**src/rtl/seq_div.sv**
```systemverilog
// Sequential 8-by-4 unsigned restoring divider: one quotient bit per cycle, valid/ready on both sides.
// Define SEQ_DIV_DIVZERO_EN to send zero divisors straight to DONE and flag them on io_out_divzero.
module seq_div (
    input  logic       clk,
    input  logic       reset,
    input  logic       io_in_valid,
    output logic       io_in_ready,
    input  logic [7:0] io_in_dividend,
    input  logic [3:0] io_in_divisor,
    output logic       io_out_valid,
    input  logic       io_out_ready,
    output logic [7:0] io_out_quotient,
    output logic [3:0] io_out_remainder,
    output logic       io_out_divzero
);
    // Handshakes: a transfer happens on a rising edge where valid and ready are both 1.
    // io_in_ready is 1 only in IDLE; io_out_valid is 1 only in DONE and holds until io_out_ready.
    typedef enum logic [1:0] {
        IDLE = 2'd0,
        BUSY = 2'd1,
        DONE = 2'd2
    } state_t;

    state_t     state;
    logic [7:0] work;
    logic [3:0] divisor;
    logic [3:0] rem;
    logic [2:0] count;

    logic [4:0] trial;
    logic [3:0] diff;
    logic       fits;
    logic [3:0] next_rem;
    logic [7:0] next_work;

    // Partial remainder stays below the divisor, so its fifth bit is always zero and is
    // not stored. The difference is taken mod 16, exact whenever the subtraction is kept.
    always_comb begin
        trial     = {rem, work[7]};
        fits      = (trial >= {1'b0, divisor});
        diff      = trial[3:0] - divisor;
        next_rem  = fits ? diff : trial[3:0];
        next_work = {work[6:0], fits};
    end

`ifdef SEQ_DIV_DIVZERO_EN
    logic divzero;
    assign io_out_divzero = divzero;
`else
    assign io_out_divzero = 1'b0;
`endif

    always_ff @(posedge clk) begin
        if (reset) begin
            state            <= IDLE;
            io_in_ready      <= 1'b1;
            io_out_valid     <= 1'b0;
            io_out_quotient  <= 8'h00;
            io_out_remainder <= 4'h0;
            work             <= 8'h00;
            divisor          <= 4'h0;
            rem              <= 4'h0;
            count            <= 3'd0;
`ifdef SEQ_DIV_DIVZERO_EN
            divzero          <= 1'b0;
`endif
        end else begin
            case (state)
                IDLE: begin
                    if (io_in_valid) begin
                        work        <= io_in_dividend;
                        divisor     <= io_in_divisor;
                        rem         <= 4'h0;
                        count       <= 3'd7;
                        io_in_ready <= 1'b0;
`ifdef SEQ_DIV_DIVZERO_EN
                        if (io_in_divisor == 4'h0) begin
                            state            <= DONE;
                            io_out_valid     <= 1'b1;
                            io_out_quotient  <= 8'hFF;
                            io_out_remainder <= io_in_dividend[3:0];
                            divzero          <= 1'b1;
                        end else begin
                            state <= BUSY;
                        end
`else
                        state <= BUSY;
`endif
                    end
                end
                BUSY: begin
                    // work shifts dividend bits out at the top and quotient bits in at the bottom
                    work  <= next_work;
                    rem   <= next_rem;
                    count <= count - 3'd1;
                    if (count == 3'd0) begin
                        state            <= DONE;
                        io_out_valid     <= 1'b1;
                        io_out_quotient  <= next_work;
                        io_out_remainder <= next_rem;
`ifdef SEQ_DIV_DIVZERO_EN
                        divzero          <= 1'b0;
`endif
                    end
                end
                DONE: begin
                    if (io_out_ready) begin
                        state        <= IDLE;
                        io_out_valid <= 1'b0;
                        io_in_ready  <= 1'b1;
                    end
                end
                default: begin
                    state        <= IDLE;
                    io_out_valid <= 1'b0;
                    io_in_ready  <= 1'b1;
                end
            endcase
        end
    end
endmodule
```
**config.mk**
```make
export PLATFORM = asap7
export DESIGN_NAME = seq_div
export DESIGN_NICKNAME = d
export VERILOG_FILES = /design/src/rtl/seq_div.sv
export SDC_FILE = /design/constraint.sdc
export NUM_CORES = 1
export LEC_CHECK = 0
export ABC_AREA = 1
export ABC_CLOCK_PERIOD_IN_PS = 200
export BUFFER_PORTS_ARGS = -buffer_cell BUFx3_ASAP7_75t_R
export CAP_MARGIN = 20
export CORE_MARGIN = 1
export CORE_UTILIZATION = 50
export CORNER = TC
export CTS_CLUSTER_SIZE = 12
export DETAILED_ROUTE_END_ITERATION = 6
export GPL_TIMING_DRIVEN = 0
export PLACE_DENSITY = 0.76
export SYNTH_ARGS = -nofsm -noshare
export SYNTH_HDL_FRONTEND = slang
export SYNTH_SLANG_ARGS = --single-unit
export TNS_END_PERCENT = 100
```
**constraint.sdc**
```tcl
# times in ps, capacitances in fF
create_clock -name clk -period 200 [get_ports clk]
set_input_delay 10 -clock clk [delete_from_list [all_inputs] [get_ports clk]]
set_output_delay 10 -clock clk [all_outputs]
set_load 2 [all_outputs]
```
**asap7_excerpts/config.mk**
```make
# Excerpt of asap7/config.mk
# A value set with ?= is a default, which the design's own settings replace.
export DONT_USE_CELLS          = *x1p*_ASAP7* *xp*_ASAP7*
export DONT_USE_CELLS          += SDF* ICG*
export IO_PLACER_H             ?= M4
export IO_PLACER_V             ?= M5
export PLACE_DENSITY ?= 0.60
export MIN_ROUTING_LAYER       ?= M2
export MIN_CLK_ROUTING_LAYER   ?= M4
export MAX_ROUTING_LAYER       ?= M7
```
**asap7_excerpts/tech.lef**
```lef
# Excerpt of asap7/lef/asap7_tech_1x_201209.lef
LAYER M2
  TYPE ROUTING ;
  DIRECTION HORIZONTAL ;
  WIDTH 0.018 ;
  PITCH 0.045 0.036 ;
END M2
LAYER M3
  TYPE ROUTING ;
  DIRECTION VERTICAL ;
  PITCH 0.036 ;
  WIDTH 0.018 ;
END M3
LAYER M4
  TYPE ROUTING ;
  DIRECTION HORIZONTAL ;
  PITCH 0.048 ;
  WIDTH 0.024 ;
END M4
LAYER M5
  TYPE ROUTING ;
  DIRECTION VERTICAL ;
  PITCH 0.048 ;
  WIDTH 0.024 ;
END M5
LAYER M6
  TYPE ROUTING ;
  DIRECTION HORIZONTAL ;
  PITCH 0.064 ;
  WIDTH 0.032 ;
END M6
LAYER M7
  TYPE ROUTING ;
  DIRECTION VERTICAL ;
  PITCH 0.064 ;
  WIDTH 0.032 ;
  TYPE ROUTING ;
  DIRECTION VERTICAL ;
END M7
# Excerpt of asap7/lef/asap7sc7p5t_28_R_1x_220121a.lef
SITE asap7sc7p5t
  CLASS CORE ;
  SIZE 0.054 BY 0.270 ;
END asap7sc7p5t
```
**asap7_excerpts/setRC.tcl**
```tcl
# Excerpt of asap7/setRC.tcl
# kohm/um and fF/um, for estimates until the routed wires are extracted.
set_layer_rc -layer M2 -resistance 4.62311E-02 -capacitance 1.84542E-01
set_layer_rc -layer M3 -resistance 3.63251E-02 -capacitance 1.53955E-01
set_layer_rc -layer M4 -resistance 2.03083E-02 -capacitance 1.89434E-01
set_layer_rc -layer M5 -resistance 1.93005E-02 -capacitance 1.71593E-01
set_layer_rc -layer M6 -resistance 1.18619E-02 -capacitance 1.76146E-01
set_layer_rc -layer M7 -resistance 1.25311E-02 -capacitance 1.47030E-01
set_wire_rc -signal -resistance 3.23151E-02 -capacitance 1.73323E-01
set_wire_rc -clock -resistance 5.13971E-02 -capacitance 1.44549E-01
```
**asap7_excerpts/cells.lib**
```liberty
/* An excerpt, not the whole library; the values are those that the flow read. Cells: for some kinds
   of gate, the type with the most total area after synthesis of the first run. It also covers part
   of the worst setup path after synthesis of the first run. Delay tables are given for some arcs of
   that path. All files have the units and conditions of the first. Other cells, attributes and
   tables are omitted. */
/* asap7/lib/NLDM/asap7sc7p5t_INVBUF_RVT_TT_nldm_220122.lib.gz */
library (asap7sc7p5t_INVBUF_RVT_TT_nldm_211120) {
  delay_model : table_lookup;
  capacitive_load_unit (1,ff);
  leakage_power_unit : "1pW";
  time_unit : "1ps";
  voltage_unit : "1V";
  nom_temperature : 25;
  nom_voltage : 0.7;
  operating_conditions (PVT_0P7V_25C) {
    process : 1;
    temperature : 25;
    voltage : 0.7;
  }
  lu_table_template (delay_template_7x7_x1) {
    variable_1 : input_net_transition;
    variable_2 : total_output_net_capacitance;
  }
  cell (INVx5_ASAP7_75t_R) {
    area : 0.10206;
    pin (Y) {
      direction : output;
      function : "!A";
      max_capacitance : 184.32;
      timing () {
        related_pin : "A";
        timing_sense : negative_unate;
        timing_type : combinational;
        cell_rise (delay_template_7x7_x1) {
          index_1 ("5, 10, 20, 40, 80, 160, 320");
          index_2 ("2.88, 5.76, 11.52, 23.04, 46.08, 92.16, 184.32");
          values ( \
            "6.07699, 8.45419, 13.1242, 22.3235, 40.7127, 77.4912, 151.029", \
            "7.86283, 10.3003, 14.9342, 24.1647, 42.5164, 79.2894, 152.796", \
            "10.396, 13.6322, 18.6898, 27.8159, 46.337, 83.1016, 156.507", \
            "13.8627, 18.4145, 25.2708, 35.5422, 53.9914, 90.9095, 164.131", \
            "18.6264, 24.9926, 34.5325, 48.3537, 69.0768, 105.724, 178.865", \
            "25.1195, 33.8131, 47.0481, 66.3447, 94.802, 136.269, 209.942", \
            "34.117, 45.9041, 64.0148, 91.1463, 129.657, 187.087, 271.032" \
          );
        }
      }
    }
    pin (A) {
      direction : input;
      capacitance : 2.90749;
    }
  }
}
/* asap7/lib/NLDM/asap7sc7p5t_OA_RVT_TT_nldm_211120.lib.gz */
library (asap7sc7p5t_OA_RVT_TT_nldm_211120) {
  cell (OA211x2_ASAP7_75t_R) {
    area : 0.11664;
    leakage_power () {
      value : 158.446;
    }
    pin (Y) {
      direction : output;
      function : "(A1 * B * C) + (A2 * B * C)";
      max_capacitance : 92.16;
    }
    pin (A1) {
      direction : input;
      capacitance : 0.488092;
    }
    pin (A2) {
      direction : input;
      capacitance : 0.516908;
    }
    pin (B) {
      direction : input;
      capacitance : 0.393812;
    }
    pin (C) {
      direction : input;
      capacitance : 0.404454;
    }
  }
}
/* asap7/lib/NLDM/asap7sc7p5t_SEQ_RVT_TT_nldm_220123.lib */
library (asap7sc7p5t_SEQ_RVT_TT_nldm_220123) {
  cell (DFFHQNx1_ASAP7_75t_R) {
    area : 0.2916;
    leakage_power () {
      value : 229.737;
    }
    pin (QN) {
      direction : output;
      function : "IQN";
      max_capacitance : 46.08;
    }
    pin (CLK) {
      direction : input;
      capacitance : 0.474736;
    }
    pin (D) {
      direction : input;
      capacitance : 0.558822;
    }
    ff (IQN,IQNN) {
      clocked_on : "CLK";
      next_state : "!D";
    }
  }
}
/* asap7/lib/NLDM/asap7sc7p5t_SIMPLE_RVT_TT_nldm_211120.lib.gz */
library (asap7sc7p5t_SIMPLE_RVT_TT_nldm_211120) {
  lu_table_template (delay_template_7x7_x1) {
    variable_1 : input_net_transition;
    variable_2 : total_output_net_capacitance;
  }
  cell (NAND2x1_ASAP7_75t_R) {
    area : 0.08748;
    pin (Y) {
      direction : output;
      function : "(!A) + (!B)";
      max_capacitance : 46.08;
      timing () {
        related_pin : "B";
        timing_sense : negative_unate;
        timing_type : combinational;
        cell_rise (delay_template_7x7_x1) {
          index_1 ("5, 10, 20, 40, 80, 160, 320");
          index_2 ("0.72, 1.44, 2.88, 5.76, 11.52, 23.04, 46.08");
          values ( \
            "8.419, 11.4826, 17.3441, 28.825, 51.5979, 97.0323, 187.847", \
            "10.162, 13.1686, 19.0423, 30.5922, 53.3917, 98.8044, 189.635", \
            "13.3084, 16.7799, 22.6515, 34.1504, 57.0868, 102.469, 193.251", \
            "17.7759, 22.5123, 29.8862, 41.8162, 64.6018, 110.272, 200.694", \
            "24.1527, 30.6965, 40.686, 55.8825, 79.3889, 124.63, 215.237", \
            "33.4962, 42.2914, 56.0224, 77.1194, 108.249, 155.287, 246.146", \
            "47.5216, 58.9688, 78.0247, 106.629, 149.89, 212.137, 307.112" \
          );
        }
      }
    }
    pin (A) {
      direction : input;
      capacitance : 0.990183;
    }
    pin (B) {
      direction : input;
      capacitance : 0.990331;
    }
  }
  cell (NOR2x1_ASAP7_75t_R) {
    area : 0.08748;
    leakage_power () {
      value : 82.0628;
    }
    pin (Y) {
      direction : output;
      function : "(!A * !B)";
      max_capacitance : 46.08;
    }
    pin (A) {
      direction : input;
      capacitance : 1.00136;
    }
    pin (B) {
      direction : input;
      capacitance : 1.01718;
    }
  }
  cell (NOR2x2_ASAP7_75t_R) {
    area : 0.1458;
    pin (Y) {
      direction : output;
      function : "(!A * !B)";
      max_capacitance : 92.16;
      timing () {
        related_pin : "A";
        timing_sense : negative_unate;
        timing_type : combinational;
        cell_fall (delay_template_7x7_x1) {
          index_1 ("5, 10, 20, 40, 80, 160, 320");
          index_2 ("1.44, 2.88, 5.76, 11.52, 23.04, 46.08, 92.16");
          values ( \
            "8.76278, 11.2455, 16.0231, 25.4734, 44.2764, 81.7924, 156.787", \
            "10.4477, 12.9059, 17.7242, 27.2258, 45.9804, 83.4659, 158.431", \
            "13.5865, 16.426, 21.2654, 30.7164, 49.3939, 86.9304, 161.945", \
            "18.053, 21.9103, 27.9938, 37.7915, 56.8479, 94.0475, 168.771", \
            "24.284, 29.2631, 37.7358, 50.7992, 71.1425, 108.77, 183.167", \
            "32.8852, 39.7277, 51.1371, 69.0059, 96.1744, 137.75, 212.391", \
            "44.9719, 53.9471, 69.1675, 93.7369, 130.099, 186.405, 269.296" \
          );
        }
      }
    }
    pin (A) {
      direction : input;
      capacitance : 1.93079;
    }
    pin (B) {
      direction : input;
      capacitance : 2.05083;
    }
  }
}
```
Cells and area after synthesis of the first run, for the excerpt's cell types.
Cells by type: DFFHQNx1 (number 35, area of all instances 10.206 um^2); NOR2x1 (number 25, area of all instances 2.187 um^2); OA211x2 (number 17, area of all instances 1.983 um^2); NAND2x1 (number 21, area of all instances 1.837 um^2); NOR2x2 (number 2, area of all instances 0.292 um^2); INVx5 (number 1, area of all instances 0.102 um^2); types not in the excerpt (22) (number 112, area of all instances 9.681 um^2); total (number 213, area of all instances 26.288 um^2).

Worst setup path after synthesis of the first run, arc by arc. No wires, ideal clock.

Path type: reg2reg. Clock arrival at the launching flip-flop: 0.0 ps.

Arcs: DFFHQNx1 (pins CLK to QN, transitions rise to rise, input transition 0.0 ps, fanout 6, load capacitance 4.73 fF, arc delay 66.5 ps, arrival at the output 66.5 ps); NOR2x2 (pins A to Y, transitions rise to fall, input transition 52.3 ps, fanout 7, load capacitance 9.43 fF, arc delay 37.9 ps, arrival at the output 104.4 ps); INVx5 (pins A to Y, transitions fall to rise, input transition 44.7 ps, fanout 7, load capacitance 9.29 fF, arc delay 23.6 ps, arrival at the output 128.0 ps); NOR2x2 (pins A to Y, transitions rise to fall, input transition 27.3 ps, fanout 4, load capacitance 3.01 fF, arc delay 18.7 ps, arrival at the output 146.6 ps); BUFx6f (pins A to Y, transitions fall to fall, input transition 19.5 ps, fanout 10, load capacitance 8.48 fF, arc delay 25.1 ps, arrival at the output 171.7 ps); NAND2x1 (pins B to Y, transitions fall to rise, input transition 14.4 ps, fanout 1, load capacitance 0.39 fF, arc delay 10.1 ps, arrival at the output 181.8 ps); OA211x2 (pins B to Y, transitions rise to rise, input transition 17.3 ps, fanout 1, load capacitance 0.56 fF, arc delay 27.4 ps, arrival at the output 209.2 ps).

Arrival: 209.2 ps. Data required time: 179.9 ps. Setup slack: -29.3 ps.

==> results of run 1 <==
==> power by group <==
part / internal [W] / switching, W
logic: 0.000116 / 0.000106
registers: 0.000238 / 0.0000188
clock network: 0.0000516 / 0.0000772
==> cells by family after synthesis <==
| logic type | after synthesis | share of synthesized area [%] |
|---|---|---|
| buffers and inverters | 49 | 11.0 |
| other | 1 | 0.166 |
| xor gates and xnor gates | 4 | 2.44 |
| adders and majority gates | 1 | 0.776 |
| DFF | 35 | 38.8 |
| and+or+nand+nor | 59 | 20.5 |
| AOI/OAI and AO/OA | 64 | 26.3 |
==> metrics by stage <==
stage | hold WS, ps | cells | power [W]
2_1_floorplan | 20.8 | 213 | 0.000405
6_report | 3.10 | 351 | 0.000608
5_1_grt | 0.365 | 351 | 0.000625
3_3_place_gp | 35.9 | 294 | 0.000435
4_1_cts | 2.62 | 340 | 0.000585
3_5_place_dp | 36.0 | 294 | 0.000436
==> cells in the final DEF (no fill, tap or decap), types with 4 or more instances in the layout <==
| cell type | count |
|---|---|
| BUFx3 | 52 |
| DFFHQNx1 | 32 |
| INVx1 | 29 |
| BUFx2 | 28 |
| NOR2x1 | 20 |
| NAND2x1 | 19 |
| OA211x2 | 17 |
| AO21x1 | 15 |
| AOI21x1 | 11 |
| BUFx6f | 10 |
| OA21x2 | 10 |
| INVx2 | 7 |
| NOR2x2 | 7 |
| OAI21x1 | 7 |
| INVx3 | 4 |
| NAND2x2 | 4 |
| OR3x1 | 4 |
==> flip-flops by register name (all words and copies together) (netlist names) <==
name              flops
rem                   4
work                  8
divisor               4
io_out_quotient       8
io_out_valid          1
state                 2
io_out_remainder      4
count                 3
io_in_ready           1
==> how the worst max path moves through the flow <==
| stage | endpoint | depth (start not counted) | from |
|---|---|---|---|
| after detailed placement | io_out_quotient[5]$_SDFFE_PP0P_ | 6 | state[0]$_SDFFE_PP0P_ |
| after floorplan | rem[1]$_SDFFE_PP0P_ | 9 | divisor[1]$_SDFFE_PP0P_ |
| final | io_out_remainder[3]$_SDFFE_PP0P_ | 9 | divisor[1]$_SDFFE_PP0P_ |
| after CTS | rem[0]$_SDFFE_PP0P_ | 9 | divisor[1]$_SDFFE_PP0P_ |
| after global placement | io_out_quotient[5]$_SDFFE_PP0P_ | 6 | state[0]$_SDFFE_PP0P_ |
| after global routing | io_out_remainder[3]$_SDFFE_PP0P_ | 9 | divisor[1]$_SDFFE_PP0P_ |
==> routing by layer <==
layer	wire, um	vias to the layer above	share of wire (%)
M1	-	847	-
M2	204	1062	40
M3	248	76	49
M4	35	22	6.9
M5	16	0	3.2
M6	0	0	0
M7	0	-	0
==> tightest hold or removal path: stages <==
cell and delay, ps:
BUFx3 13, OR3x1 14, OA211x2 22
==> timing repair <==
action                                 in CTS  in global routing
setup buffers                              20                 13
gates resized for setup                    23                 15
hold buffers                               18                  0
endpoints found under the hold margin      18                  0
pin swaps                                  17                 22
setup endpoints to repair                  29                 27
cloned                                      1                  1
==> area by class of cell <==
type                    instances  area share, %
clock inverters                 2          0.480
plain buffers                   8           2.20
clock buffers                   6           1.56
multi-input cells             128           37.6
tie cells                       1          0.120
well taps                      52           4.16
repair buffers                 79           20.3
flip-flops and latches         35           28.1
inverters                      40           5.48
==> run summary, run 1 <==
Share of the synthesized area in the top cell type: 38.8%
Post-layout net count: 315
Max Cap Viol: 0
Setup WS post-layout: -34.5 ps
Sum Neg Setup Slack: -527 ps
Slew at the pin with the worst max-slew slack: 64.0 ps
Crit Reg-Reg Startpoint: divisor[1]$_SDFFE_PP0P_
First-pass GRT wire length: 817 um
Pin count of the biggest net entering global routing: 13
M2 usage: 16.2%
Skew final: 5.31 ps
Area leader, netlist: DFFHQNx1
Util after Layout: 72.3%
Synth Register Bits: 35
Worst Hold End: work[0]$_SDFFE_PP0P_
Yosys warns: 1
Register area share after synthesis: 38.8%
Crit Path Max Fanout: 6
Initial DRC count: 16
PwrDens: 16700 nW/um2
Most common flop cell mapped by yosys: DFFHQNx1
Vias in the first global route: 1871
Synth area leaders: DFFHQNx1 (39%), NOR2x1 (8.3%), OA211x2 (7.5%)
Ant diodes: 0
Final WL: 504 um
Tcrit/Tclk final: 117%
Die Ht: 9.25 um
Hpwl dp: 327 um
Post-synth top cells: DFFHQNx1 (35), INVx1 (32), NOR2x1 (25)
Wire length per cell: 1.44 um
WP data required: 240 ps
Top-count cell post-synth: DFFHQNx1
Share of layout cells above drive strength 1: 52.2%
Die Area: 85.6 um2
CP cell instances: INVx2 > NAND2x2 > NAND2x2 > INVx2 > OAI21x1 > OAI21x1 > NOR2x1 > NOR2x1 > AOI21x1
Worst min path class: input port to flip-flop
Biggest cell delay along the critical path: 64 ps
FF-to-FF path depth: 9
Multi-input logic area: 13.7 um2
Chip width: 9.25 um
Clk root buf: BUFx2
H-tree level count: 2
Maximum vdd ir drop: 4170 uV
Post-route antenna net violation count: 0
Io pins: 31
Crit path launch type: flip-flop
FF-to-FF setup slack: -35 ps
Global placer's final weighted congestion: 0.489
Hold path startpoint: io_in_dividend[0]
Reg area: 10.2 um2
Gate Count Post-Synth: 213
Worst skew pair latency: 55 ps
Syn-to-layout area delta: 38.7%
Final max-slew violation count: 0
CTS max path bufs: 2
Clock transition at path regs: 39 ps
CP Buf/Inv Count: 2
Worst EP arrival: 275 ps
IO buf count: 29
M4 Track Usage GR: 2.64%
Pre-CTS setup slack: -44.7 ps
Failing checks: negative setup slack
Crit-path slowest cell: DFFHQNx1
Critical path type: flip-flop to flip-flop
Crit path time final: 235 ps
Clk sinks: 35
Busiest layer in global routing: M2
DP Area: 30.4 um2
CTS Buf Count: 5
Initial Util: 52.1%
Status: finished with violations
Distinct cells, synth: 28
Endpoints failing setup: 28
Min-Delay Path Depth: 3
RSZ-0062 raised after global routing: yes
Syn Area/Cell: 0.123 um2
Gr ovfl total: 0
Top Family by Delay on Critical Path: simple AND/OR/NAND/NOR gates
M3 usage: 14.8%
Post-route DRC: 0
Via count: 2007
Worst reg2reg path endpoint: io_out_remainder[3]$_SDFFE_PP0P_
Finished Cell Area: 36.5 um2
CTS tree: built
Core Region: 50.4 um2
FFs w/ async S/R, synth: 0%
Worst setup EP type: flip-flop
Via/cell ratio: 5.72
Fill cell count: 249
Rel. slew slack: 80.0%
Mapped Area: 26.3 um2
Final hold vios: 0
Leak: 36.2 nW
Detailed-router iteration count before antenna repair: 2
Syn nets: 230
FP Rows: 26
Total GRT Usage: 7.44%
Achievable clock frequency: 4.26 GHz
Note: power is estimated with default switching activity, not from simulation.
==> run 2: changes to the inputs <==
- CTS_BUF_LIST: not set -> BUFx8_ASAP7_75t_R BUFx16f_ASAP7_75t_R
- GPL_TIMING_DRIVEN: 0 -> not set
==> run 2 against run 1 <==
Net effect:
- the flow still finishes with violations (negative setup slack)
- first-iteration DRC count up 75%
- worst setup slack gained 11 ps
- fmax grew 4.9%
- die area unchanged
==> run summary, run 2 (synthesized netlist as in run 1, its figures left out) <==
Failing checks: negative setup slack
Slew at the pin with the worst max-slew slack: 58.0 ps (-6.07 ps)
Initial Util: 52.1% (unchanged)
Maximum vdd ir drop: 4110 uV (-1.4%)
Clk root buf: BUFx8
Skew final: 1.97 ps (-3.34 ps)
Share of layout cells above drive strength 1: 50.0% (-2.2 points)
Critical path type: flip-flop to flip-flop
Clock transition at path regs: 14 ps (-24 ps)
CTS max path bufs: 2 (unchanged)
Pin count of the biggest net entering global routing: 27 (+14)
Final WL: 473 um (-6.2%)
Biggest registers after layout: io_out_quotient (8), work (8)
Worst skew pair latency: 46 ps (-8 ps)
IO buf count: 29 (unchanged)
Die Area: 85.6 um2 (unchanged)
CP Buf/Inv Count: 2 (unchanged)
Initial DRC count: 28 (+12)
Final max-slew violation count: 0 (unchanged)
Gr ovfl total: 0 (unchanged)
Min-Delay Path Depth: 3 (unchanged)
Post-layout net count: 307 (-2.5%)
Post-route antenna net violation count: 0 (unchanged)
H-tree level count: 2 (unchanged)
Final hold vios: 0 (unchanged)
Tcrit/Tclk final: 112% (-5.5 points)
Hold_ws: 2.71 ps (-0.385 ps)
Worst reg2reg path endpoint: work[0]$_SDFFE_PP0P_
Io pins: 31 (unchanged)
Sum Neg Setup Slack: -327 ps (+199 ps)
FF-to-FF path depth: 6 (-3)
Crit path from: rem[0]$_SDFFE_PP0P_
Via/cell ratio: 5.76 (+0.74%)
Most frequent cells in the layout: BUFx3 (66), DFFHQNx1 (34), INVx1 (30)
Worst setup EP type: flip-flop
Crit path time final: 224 ps (-10.9 ps)
Post-route DRC: 0 (unchanged)
Ant diodes: 0 (unchanged)
WL M2: 188 um (-7.8%)
FP Rows: 26 (unchanged)
M3 wire len: 238 um (-4.0%)
PwrDens: 17700 nW/um2 (+5.9%)
RSZ-0062 raised after global routing: yes
Total GRT Usage: 7.17% (-0.27 points)
Chip width: 9.25 um (unchanged)
CP cell instances: BUFx3 > OAI22x1 > OAI21x1 > OAI21x1 > BUFx3 > OA211x2
Die Ht: 9.25 um (unchanged)
Worst Hold End: divisor[1]$_SDFFE_PP0P_
Setup WS post-layout: -23.6 ps (+10.9 ps)
Achievable clock frequency: 4.47 GHz (+4.9%)
Endpoints failing setup: 23 (-18%)
CTS tree: built
Crit-path slowest cell: DFFHQNx2
Wire length per cell: 1.38 um (-3.7%)
Syn-to-layout area delta: 36.2%
Crit Path Max Fanout: 5 (-1)
Max Cap Viol: 0 (unchanged)
Clk sinks: 35 (unchanged)
Hold path startpoint: io_in_divisor[1]
Via count: 1970 (-1.8%)
WP data required: 235 ps (-5 ps)
CTS Buf Count: 5 (unchanged)
Most common cell after layout, fill and taps aside: BUFx3
M4 routed WL: 30 um (-14%)
Crit path launch type: flip-flop
Vias in the first global route: 1895 (+1.3%)
Non-Filler Instances: 342 (-2.6%)
Placed Cells incl. Taps: 322 (+9.5%)
Biggest cell delay along the critical path: 75 ps (+12 ps)
Global placer's final weighted congestion: 0.513 (+4.7%)
Worst EP arrival: 259 ps (-16 ps)
Detailed-router iteration count before antenna repair: 2 (unchanged)
First-pass GRT wire length: 809 um (-0.98%)
Hpwl dp: 353 um (+8.0%)
Status: finished with violations
Rel. slew slack: 81.9% (+1.9 points)
Worst min path class: input port to flip-flop
Core Region: 50.4 um2 (unchanged)
Leak: 35.4 nW (-2.1%)
Crit Reg-Reg Startpoint: rem[0]$_SDFFE_PP0P_
FF-to-FF setup slack: -24 ps (+11 ps)
Top Family by Delay on Critical Path: compound AO/OA/AOI/OAI gates
Fill cell count: 259 (+4.0%)
[run 2: worst register-to-register path: stages (launching register included)]
cell	delay (ps)
DFFHQNx2	75
BUFx3	28
OAI22x1	14
OAI21x1	13
OAI21x1	30
BUFx3	28
OA211x2	25
[run 2: area by class of cell]
type | instances | area [um2] | share of cell area [%]
tap | 52 | 1.52 | 4.24
inverter | 40 | 2.00 | 5.58
tie | 1 | 0.0437 | 0.122
sequential | 35 | 10.2 | 28.6
clock buffer | 5 | 0.875 | 2.44
multi-input combinational | 128 | 13.7 | 38.4
clock inverter | 2 | 0.117 | 0.326
timing repair buffer | 79 | 7.28 | 20.3
[run 2: power by group]
group / switching, W / leakage [nW] / total (W) / internal [W]
Combinational: 0.000103 / 26.2 / 0.000215 / 0.000112
Sequential: 0.0000187 / 7.89 / 0.000260 / 0.000241
Clock: 0.0000694 / 1.30 / 0.000157 / 0.0000879
[run 2: worst max-delay path by stage]
stage | end | slack [ps] | cells after the start
6_report | work[0]$_SDFFE_PP0P_ | -24 | 6
3_3_place_gp | rem[3]$_SDFFE_PP0P_ | -24 | 8
2_1_floorplan | rem[1]$_SDFFE_PP0P_ | -27 | 9
5_1_grt | rem[0]$_SDFFE_PP0P_ | -31 | 9
3_5_place_dp | io_out_remainder[0]$_SDFFE_PP0P_ | -29 | 9
4_1_cts | rem[0]$_SDFFE_PP0P_ | -25 | 7
[run 2: timing repair]
action | CTS | global route
setup buffers | 5 | 1
hold endpoints to repair | 9 | 0
gates resized for setup | 10 | 11
hold buffers | 5 | 0
gates cloned | 1 | 1
setup endpoints to repair | 29 | 26
pin swaps | 20 | 6
[run 2: metal layers]
layer,share of wire [%],vias up,track usage (%)
M4,6.3,17,2.64
M7,0,-,0
M5,3.4,0,2.27
M2,40,1044,15.1
M1,-,830,-
M3,50,79,14.8
M6,0,0,0
[run 2: stage by stage]
stage | setup slack, ps | instance area (um2) | power (W) | utilization, %
finish | -23.6 | 35.8 | 0.000632 | 71.0
global route | -31.5 | 35.8 | 0.000649 | 71.0
CTS | -24.7 | 35.1 | 0.000626 | 69.6
detailed placement | -28.8 | 32.8 | 0.000458 | 65.0
global placement | -24.0 | 32.8 | 0.000456 | 65.0
floorplan | -27.2 | 26.3 | 0.000405 | -
==> run 3: changes to the inputs <==
- ABC_AREA: 1 -> not set
- PLACE_DENSITY: 0.76 -> 0.75
==> run 3 against run 2 <==
Net effect:
- the flow still finishes with violations (negative setup slack)
- utilization up 0.29 points
- non-clock buffer count up 2
- highest routed layer unchanged
- design area grew 8.2%
- via count up 19%
- critical endpoint is now rem[0]$_SDFFE_PP0P_
- worst setup slack worse by 18 ps
- flip-flop and latch count unchanged
- cell count rose by 3.2%
- register-to-register slack worse by 18 ps
==> run summary, run 3 <==
Status: finished with violations
Failing checks: negative setup slack
First-pass GRT wire length: 966 um (+19%)
Synth Register Bits: 35 (unchanged)
Via count: 2342 (+19%)
Vias in the first global route: 2215 (+17%)
Endpoints failing setup: 31 (+35%)
Syn Area/Cell: 0.127 um2 (+2.8%)
Maximum vdd ir drop: 5540 uV (+35%)
Synth area leaders: DFFHQNx1 (36%), OA211x2 (9.5%), NAND2x1 (6.8%)
Die Ht: 9.52 um (+2.9%)
Post-route antenna net violation count: 0 (unchanged)
Hold_buf cts: 0 (-5)
Crit Path Max Fanout: 3 (-2)
Rel. slew slack: 79.7% (-2.2 points)
Post-synthesis simple-gate area fraction: 26.1% (+5.6 points)
Slew at the pin with the worst max-slew slack: 65.1 ps (+7.11 ps)
Ant diodes: 0 (unchanged)
Worst skew pair latency: 48 ps (about the same)
Gate Count Post-Synth: 223 (+4.7%)
DP Area: 35.0 um2 (+6.7%)
Switching Share: 27.3% (-3.0 points)
Finished Cell Area: 38.7 um2 (+8.2%)
Worst EP arrival: 285 ps (+27 ps)
Adder-cell share of the synthesized area: 0.722% (-0.055 points)
Wire length per cell: 1.69 um (+22%)
Syn-to-layout area delta: 36.9%
Yosys warns: 1 (unchanged)
Initial Util: 52.1% (-0.074 points)
Core Region: 54.3 um2 (+7.8%)
Clk sinks: 35 (unchanged)
Pin count of the biggest net entering global routing: 18 (-33%)
Sw power: 0.000191 W (-0.35%)
Crit path time final: 242 ps (+18.3 ps)
Initial DRC count: 50 (+79%)
Hpwl dp: 399 um (+13%)
Register area share after synthesis: 36.1% (-2.7 points)
Hold_ws: 4.02 ps (+1.31 ps)
Post-synthesis compound-gate area fraction: 25.6% (-0.72 points)
Worst setup EP type: flip-flop
Die Area: 90.6 um2 (+5.9%)
Biggest registers after layout: io_out_quotient (8), work (8)
Skew final: 2.57 ps (+0.600 ps)
Post-route DRC: 0 (unchanged)
Total GRT Usage: 8.44% (+1.3 points)
Worst min path class: input port to flip-flop
Share of layout cells above drive strength 1: 51.5% (+1.5 points)
Global placer's final weighted congestion: 0.506 (-1.3%)
Leak: 39.3 nW (+11%)
Post-synth top cells: DFFHQNx1 (35), INVx1 (30), OA211x2 (23)
Xor-xnor portion of the synthesized cell area: 1.13% (-1.3 points)
RSZ-0062 raised after global routing: yes
Clock power share: 32.7% (+7.8 points)
Most common cell after layout, fill and taps aside: BUFx3
Final max-slew violation count: 0 (unchanged)
Max Cap Viol: 0 (unchanged)
Syn nets: 240 (+4.3%)
Chip width: 9.52 um (+2.9%)
Mapped Area: 28.3 um2 (+7.6%)
Clk root buf: BUFx8
Non-Filler Instances: 353 (+3.2%)
Io pins: 31 (unchanged)
PwrDens: 18000 nW/um2 (+2.1%)
Top-count cell post-synth: DFFHQNx1
WP data required: 244 ps (+8 ps)
Crit path launch type: flip-flop
Critical path type: flip-flop to flip-flop
Share of the synthesized area in the top cell type: 36.1% (-2.7 points)
Tcrit/Tclk final: 121% (+9.2 points)
Area leader, netlist: DFFHQNx1
Most frequent cells in the layout: BUFx3 (69), DFFHQNx1 (34), INVx1 (28)
Clock transition at path regs: 15 ps (about the same)
Via/cell ratio: 6.63 (+15%)
Achievable clock frequency: 4.13 GHz (-7.6%)
Final hold vios: 0 (unchanged)
Main combinational cell family by area after synthesis: simple AND/OR/NAND/NOR gates
Gr ovfl total: 0 (unchanged)
Setup WS post-layout: -41.9 ps (-18.3 ps)
Most common flop cell mapped by yosys: DFFHQNx1
CTS max path bufs: 2 (unchanged)
CTS Buf Count: 5 (unchanged)
FFs w/ async S/R, synth: 0% (unchanged)
Sequential Power Share: 36.6% (-4.4 points)
Internal: 0.000507 W (+15%)
H-tree level count: 2 (unchanged)
Distinct cells, synth: 35 (+25%)
Final WL: 595 um (+26%)
Proportion of power drawn by combinational gates: 30.7% (-3.4 points)
CTS tree: built
FP Rows: 27 (+3.8%)
Placed Cells incl. Taps: 331 (+2.8%)
Post-layout net count: 315 (+2.6%)
Detailed-router iteration count before antenna repair: 4 (+2)
IO buf count: 29 (unchanged)
==> run 3: changes by cell type after synthesis, moves of 5 or more <==
cell      delta
AND3x1       +8
AOI21x1      -8
OA211x2      +6
AO21x1      -10
OR3x1       +15
NOR2x1      -24
OR2x2        +6
BUFx2        +5
AOI211x1     +7
==> run 3: metrics by stage <==
stage | utilization, % | setup TNS, ps | worst slack (ps) | total power, W
after global placement | 64.4 | -667 | -45.1 | 0.000448
final | 71.3 | -623 | -41.9 | 0.000698
after floorplan | - | -442 | -54.4 | 0.000397
after detailed placement | 64.4 | -692 | -48.6 | 0.000450
after global routing | 71.3 | -733 | -47.7 | 0.000714
after CTS | 70.9 | -506 | -37.2 | 0.000694
==> run 3: routing by layer <==
layer  vias up  global-route usage (%)  wire length, um
M7           -                       0                0
M6           0                       0                0
M5           0                    2.74               26
M4          27                    2.85               61
M3         140                    17.3              289
M2        1250                    18.1              218
M1         925                       -                -
==> run 3: timing repair <==
action / 4_1_cts / 5_1_grt
endpoints found under the setup margin: 32 / 33
cloned: 4 / 0
setup buffers: 9 / 2
pin swaps: 25 / 18
gates resized for setup: 17 / 4
==> run 3: final timing paths <==
path | start | endpoint | slack, ps | cells past startpoint
setup / recovery | work[7]$_SDFFE_PP0P_ | rem[0]$_SDFFE_PP0P_ | -42 | 6
setup reg to reg | work[7]$_SDFFE_PP0P_ | rem[0]$_SDFFE_PP0P_ | -42 | 6
hold reg to reg | work[3]$_SDFFE_PP0P_ | work[3]$_SDFFE_PP0P_ | 65 | 1
hold / removal | io_in_dividend[2] | work[2]$_SDFFE_PP0P_ | 4 | 4
==> run 3: critical path, stage by stage (launching register included) <==
cell and delay, ps:
DFFHQNx1 67, INVx1 15, OA222x2 38, BUFx3 22
OR4x1 47, AND3x1 21, OR3x1 28
==> run 3: area by class of cell <==
type	instances	area, um2
Tap cell	54	1.57
Tie cell	1	0.0437
Inverter	33	1.57
Multi-Input combinational cell	141	16.0
Sequential cell	35	10.2
Fill cell	268	15.6
Timing Repair Buffer	81	7.79
Clock buffer	8	1.55
==> run 3: power groups by stage <==
stage	combinational (W)	clock (W)	sequential [W]
2_1_floorplan	0.000137	0	0.000260
4_1_cts	0.000210	0.000229	0.000255
5_1_grt	0.000223	0.000235	0.000256
3_5_place_dp	0.000188	0	0.000261
3_3_place_gp	0.000187	0	0.000261
6_report	0.000215	0.000228	0.000255
==> run 3: kinds of logic after synthesis <==
kind of cell             count (synthesis)
AND/OR/NAND/NOR                         77
AO/OA/AOI/OAI                           58
adder cells (fa/ha/maj)                  1
XOR/XNOR                                 2
buffers and inverters                   49
flip-flops                              35
other                                    1
